--- src/rtl/exc_arbiter.sv ---
// Exception request arbiter feeding CP0: qualifies instruction/interrupt exceptions
// against status, tracks handler nesting depth. Define EXC_IRQ_EN to include the irq path.
module exc_arbiter #(
  parameter int MAX_DEPTH = 6
) (
  input  logic        clk,
  input  logic        rst,
  input  logic        syscall,
  input  logic        brk,
  input  logic        teq,
  input  logic        eret_in,
  input  logic        irq,
  input  logic [31:0] status,
  output logic        exception,
  output logic [3:0]  cause,
  output logic        eret,
  output logic [2:0]  depth,
  output logic        irq_pending,
  output logic        nest_ovf
);

  localparam logic [2:0] DMAX   = 3'(MAX_DEPTH);
  localparam logic [3:0] EC_SYS = 4'b1000;
  localparam logic [3:0] EC_BRK = 4'b1001;
  localparam logic [3:0] EC_TEQ = 4'b1101;
  localparam logic [3:0] EC_IRQ = 4'b0000;

  logic       cand;     // some enabled candidate exists this cycle
  logic       sel_irq;  // that candidate is the pending interrupt
  logic [3:0] sel_code;
  logic       at_max;

  always_comb begin
    cand     = 1'b0;
    sel_irq  = 1'b0;
    sel_code = EC_IRQ;
    if (status[0]) begin
      if (teq && status[3]) begin
        cand = 1'b1; sel_code = EC_TEQ;
      end else if (brk && status[2]) begin
        cand = 1'b1; sel_code = EC_BRK;
      end else if (syscall && status[1]) begin
        cand = 1'b1; sel_code = EC_SYS;
      end else if (irq_pending && status[4]) begin
        cand = 1'b1; sel_irq = 1'b1; sel_code = EC_IRQ;
      end
    end
  end

  // Full depth suppresses the exception entirely; CP0's status shift has no room left.
  assign at_max    = (depth >= DMAX);
  assign exception = cand && !at_max;
  assign cause     = exception ? sel_code : 4'b0000;
  assign eret      = eret_in && (depth != 3'd0) && !exception;

  always_ff @(posedge clk or negedge rst) begin
    if (!rst) begin
      depth    <= 3'd0;
      nest_ovf <= 1'b0;
    end else begin
      if (exception)
        depth <= depth + 3'd1;
      else if (eret)
        depth <= depth - 3'd1;
      if (cand && at_max)
        nest_ovf <= 1'b1;
    end
  end

`ifdef EXC_IRQ_EN
  logic irq_s1, irq_s2;
  logic unused_ok;

  // Clear beats set: a still-high irq re-arms pending one edge after being serviced.
  always_ff @(posedge clk or negedge rst) begin
    if (!rst) begin
      irq_s1      <= 1'b0;
      irq_s2      <= 1'b0;
      irq_pending <= 1'b0;
    end else begin
      irq_s1 <= irq;
      irq_s2 <= irq_s1;
      if (exception && sel_irq)
        irq_pending <= 1'b0;
      else if (irq_s2)
        irq_pending <= 1'b1;
    end
  end

  assign unused_ok = ^status[31:5];
`else
  logic unused_ok;

  assign irq_pending = 1'b0;
  assign unused_ok   = ^{status[31:5], irq, sel_irq};
`endif

endmodule

--- config.mk ---
export PLATFORM = asap7
export DESIGN_NAME = exc_arbiter
export DESIGN_NICKNAME = d
export VERILOG_FILES = /design/src/rtl/exc_arbiter.sv
export SDC_FILE = /design/constraint.sdc
export NUM_CORES = 1
export LEC_CHECK = 0
export BUFFER_PORTS_ARGS = -buffer_cell BUFx2_ASAP7_75t_R
export CAP_MARGIN = 20
export CORE_AREA = 1 1 5.1 5.3
export CORNER = BC
export CTS_CLUSTER_SIZE = 8
export DETAILED_ROUTE_END_ITERATION = 10
export DIE_AREA = 0 0 6.1 6.3
export GPL_TIMING_DRIVEN = 0
export PLACE_DENSITY = 0.82
export SLEW_MARGIN = 15
export SYNTH_ARGS = -nofsm -noshare
export SYNTH_HDL_FRONTEND = slang
export SYNTH_SLANG_ARGS = --single-unit
--- constraint.sdc ---
# times in ps, capacitances in fF
create_clock -name clk -period 250 [get_ports clk]
set_input_delay 37.5 -clock clk [delete_from_list [all_inputs] [get_ports clk]]
set_output_delay 37.5 -clock clk [all_outputs]
set_load 1 [all_outputs]
# After elaboration in Yosys (flattened, before gate mapping)
# Index checks and enable logic that the tools add are counted.
dict set report classes {
  n_addsub 2
  magnitude_cmp 1
  mux 11
  reduce_logical 11
}
# cell n
set ops {}
lappend ops {{two-way mux 4 bit} 5}
lappend ops {{logical AND 1 bit} 7}
lappend ops {{two-way mux 3 bit} 2}
lappend ops {{two-way mux 1 bit} 4}
lappend ops {{adder 3 x 1 -> 3 bit, second input constant} 1}
lappend ops {{>= comparator 3 bit, second input constant} 1}
lappend ops {{nonzero test 3 bit} 1}
lappend ops {{subtractor 3 x 1 -> 3 bit, second input constant} 1}
lappend ops {{logical NOT 1 bit} 2}
lappend ops {{nonzero test 2 bit} 1}
dict set report word_totals {
  ff_bits 4
  out_inout_bits 11
  wordCells 27
  input_bits 39
}

# Depth between registers and ports, before layout
dict set report logic_depth {
  depth_word 10
  depth_mapped 7
  mapped_depth_nobuf 7
}

# Least setup slack after synthesis
# Ideal clock, no wire load.
dict set report synth_path {
  kind {input to register}
  start {input port status[1]}
  end {register depth[2]}
  t_required_ps 235.2
  arrival_time_ps 188.2
  path_buffers 0
  setup_ps 14.8
  path_slack_ps 47.0
  stages 7
  cell_sequence {AO222x2 -> AND2x4 -> NAND2x2 -> FAx1 -> NAND2x1 -> AO221x2 -> OA211x2}
}
dict set report synth_between {
  elab_chain_cells 9
  elab_cells_between_ends 10
  cone_classes {mux (5); reduce/logical (5)}
}
# element line
set synth_rtl {}
lappend synth_rtl {{from (decl)} 13} ;# input logic [31:0] status,
lappend synth_rtl {{logical AND 1 bit (*)} 42} ;# end else if (syscall && status[1]) begin
lappend synth_rtl {{two-way mux 1 bit (*)} 42}
lappend synth_rtl {{two-way mux 1 bit (*)} 40} ;# end else if (brk && status[2]) begin
lappend synth_rtl {{two-way mux 1 bit (*)} 38} ;# if (teq && status[3]) begin
lappend synth_rtl {{two-way mux 1 bit (*)} 37} ;# if (status[0]) begin
lappend synth_rtl {{logical AND 1 bit (*)} 52} ;# assign exception = cand && !at_max;
lappend synth_rtl {{logical NOT 1 bit} 54} ;# assign eret = eret_in && (depth != 3'd0) && !exception;
lappend synth_rtl {{logical AND 1 bit} 54}
lappend synth_rtl {{nonzero test 2 bit (no source line)} n/a}
lappend synth_rtl {{to (signal assigned)} 62} ;# depth <= depth + 3'd1;
lappend synth_rtl {{to (signal assigned)} 64} ;# depth <= depth - 3'd1;
lappend synth_rtl {{to (decl)} 17} ;# output logic [2:0] depth,
# Mark *: on every way between the ends. The rest lies on a longest branch, timed or not.
# A chain may end at the register's enable or synchronous reset.

# Final worst setup path
dict set report layout_path {
  start {register depth[2]}
  end {register depth[2]}
}
dict set report layout_between {
  elab_chain_cells 6
  elab_cells_between_ends 12
  cone_classes {add/sub (2); order compare (1); mux (2); reduce/logical (7)}
}
# element line
set layout_rtl {}
lappend layout_rtl {{>= comparator 3 bit} 51} ;# assign at_max = (depth >= DMAX);
lappend layout_rtl {{logical NOT 1 bit} 52}
lappend layout_rtl {{logical AND 1 bit} 52}
lappend layout_rtl {{logical NOT 1 bit} 54}
lappend layout_rtl {{logical AND 1 bit} 54}
lappend layout_rtl {{nonzero test 2 bit (no source line)} n/a}
# Parallel ways exist; a longest one is shown, timed or not. The select of a mux whose other input is x is not followed.

==> qor.yml <==
worstMarginPinSlew_ps: 62.54
dieHeight_um: 6.300
switching_share: 0.4081
yosysWarnings: 1
area_growth_pct: 49.86
fmax_mhz: 4758
vias: 463
ir_drop_mv: 5.510
max_slew_margin: 0.8046
gp_congestion: 0.5092
drc: 0
grt_max_degree: 6
final.period_utilization: 0.8408
final_common_cell: "BUFx2"
postCtsSetupRepairBufs: 0
start_util: 0.3156
endpoint_kind: "register"
synth.distinct_cells: 25
status: "finished clean"
max_stage_delay_ps: 52
clkPwrFrac: 0.132
dp_hpwl_um: 100.1
grt_usage: 0.03930
routed_via_density: 4.773
clock_latency_ps: 26
dr.pass1.iters: 1
nets: 109
slowest_stage: "DFFASRHQNx1"
share_comb_of_total_power: 0.604
setup_viol: 0
required_ps: 262
synth_area_leaders: "DFFASRHQNx1 29%, NAND2x1 6.8%, AO221x2 6.2%, INVx1 5.1%, OA211x2 4.5%"
r2r_setup_slack_ps: 40
fin_setup_tns_ps: 0
cts_buffer_depth: 2
path_buf_inv: 0
numCtsBuffers: 3
h-tree-depth: 1
io_buffers: 18
wl_per_cell_um: 1.206
rr_startpoint: "depth[2]"
fp.dieW_um: 6.100
r2r-end: "depth[2]"
maxCapViolCount: 0
cp_data_arrival_time_ps: 222
netlist.area_leader.share: 0.2930
avgSynthCellArea_sq_um: 0.1232
ios: 50
p_int_w: 0.0001173
mostFrequentLayoutCells: "24 x BUFx2, 6 x INVx1, 4 x NAND2x1, 4 x DFFASRHQNx1, 4 x TIEHIx1"
final_layout_size_suffix_gt1_frac: 0.5672
worstRegToRegCells: 6
hold_viol: 0
start_kind: "register"
power_density_nw_per_um2: 25560
drt-total-wl_um: 117
first_global_vias: 494
fin_crit_ps: 210.2
hold_buffers: 0
cts_tree: "built"
grt.overflow.total: 0
core_sq_um: 16.40
cts.sinks: 4
hold_class: "in -> async"
pwr-share-seq: 0.265
drt-initial-drc-count: 0
grt_pass1_wl_um: 188
path_cells: "OR2x4, NAND2x2, FAx1, NAND2x1, AO221x2, OA211x2"
rsz0062_at_grt: "false"
finClkSkew_ps: 1.043
drtAntennaViolNets: 0
p_switching_w: 0.00008091
cts-resized-gates: 0
slew_viol_final: 0
syn_inst: 42
crit_type: "reg -> reg"
synth_seq_cells: 4
clkTransAtPathRegs_ps: 8
synth_area_leader_cell: "DFFASRHQNx1"
root_buffer: "BUFx2"
p_leak_nw: 4.144
die_area_sq_um: 38.43
cp_top_family: "simple AND/OR/NAND/NOR gates"
antenna_cells: 0
path_max_fanout: 5
synth.yosys.seq_area_share: 0.2930
rows: 15
synth_area_sq_um: 5.176
p_total_w: 0.0001982
[sequential cells by signal, indices dropped and copies added, names as in the netlist]
signal	cells
nest_ovf	1
depth	3
[cell usage after synthesis]
master       instances
OR3x1                1
AND4x1               1
OR2x4                2
AO221x2              2
AND3x1               1
NAND2x1              4
DFFASRHQNx1          4
AO21x1               2
NOR2x1               1
AND2x4               1
AO22x1               1
OAI21x1              1
OA21x2               1
BUFx2                3
TIEHIx1              1
AO222x2              1
AND4x2               1
FAx1                 1
OA211x2              2
TIELOx1              1
NAND2x2              1
AND3x2               1
INVx1                6
AND2x2               1
INVx4                1
[metrics by stage]
stage               setup WS (ps)    util  cell area (sq um)  cells  hold WS (ps)
detailed placement          25.91  0.4596              7.538     94         35.04
global route                36.01  0.4729              7.757     97         5.227
floorplan                   47.03       -              5.351     46         20.60
global placement            28.61  0.4596              7.538     94         34.38
finish                      39.81  0.4729              7.757     97         5.510
CTS                         40.85  0.4729              7.757     97         6.154
[how the worst max path moves through the flow]
stage	slack, ps	end	from	cells after the start
3_5_place_dp	26	depth[2]	status[3]	8
6_report	40	depth[2]	depth[2]	6
3_3_place_gp	29	depth[2]	status[3]	8
5_1_grt	36	depth[2]	depth[2]	6
4_1_cts	41	depth[2]	depth[2]	6
2_1_floorplan	47	depth[2]	status[1]	7
[power by group through the flow]
stage | Combinational, W | Clock [W] | Sequential (W)
6_report | 0.000120 | 0.0000261 | 0.0000525
5_1_grt | 0.000125 | 0.0000273 | 0.0000531
4_1_cts | 0.000121 | 0.0000259 | 0.0000523
3_5_place_dp | 0.000121 | 0 | 0.0000521
3_3_place_gp | 0.000119 | 0 | 0.0000525
2_1_floorplan | 0.0000926 | 0 | 0.0000505
[kinds of logic after synthesis]
family                     after synthesis  synth area share
and+or+nand+nor                         15            0.2986
AOI/OAI and AO/OA                       10            0.2423
buffers and inverters                   10            0.1099
DFF                                      4            0.2930
other                                    2           0.01690
adders and majority gates                1           0.03944
[per-layer routing]
layer / vias up / wire length, um / track usage
M1: 184 / - / -
M2: 239 / 37 / 0.06192
M3: 29 / 54 / 0.07242
M4: 11 / 21 / 0.04358
M5: 0 / 3 / 0.01850
M6: 0 / 0 / 0
M7: - / 0 / 0
[final cells by class]
type / count / area [sq um]
Fill cell: 101 / 8.646
Tie cell: 6 / 0.2624
Buffer: 3 / 0.2187
Sequential cell: 4 / 1.516
Clock buffer: 3 / 0.2187
Multi-Input combinational cell: 26 / 3.003
Inverter: 7 / 0.3499
Timing Repair Buffer: 18 / 1.312
Tap cell: 30 / 0.8748
Note: power is estimated with default switching activity, not from simulation.
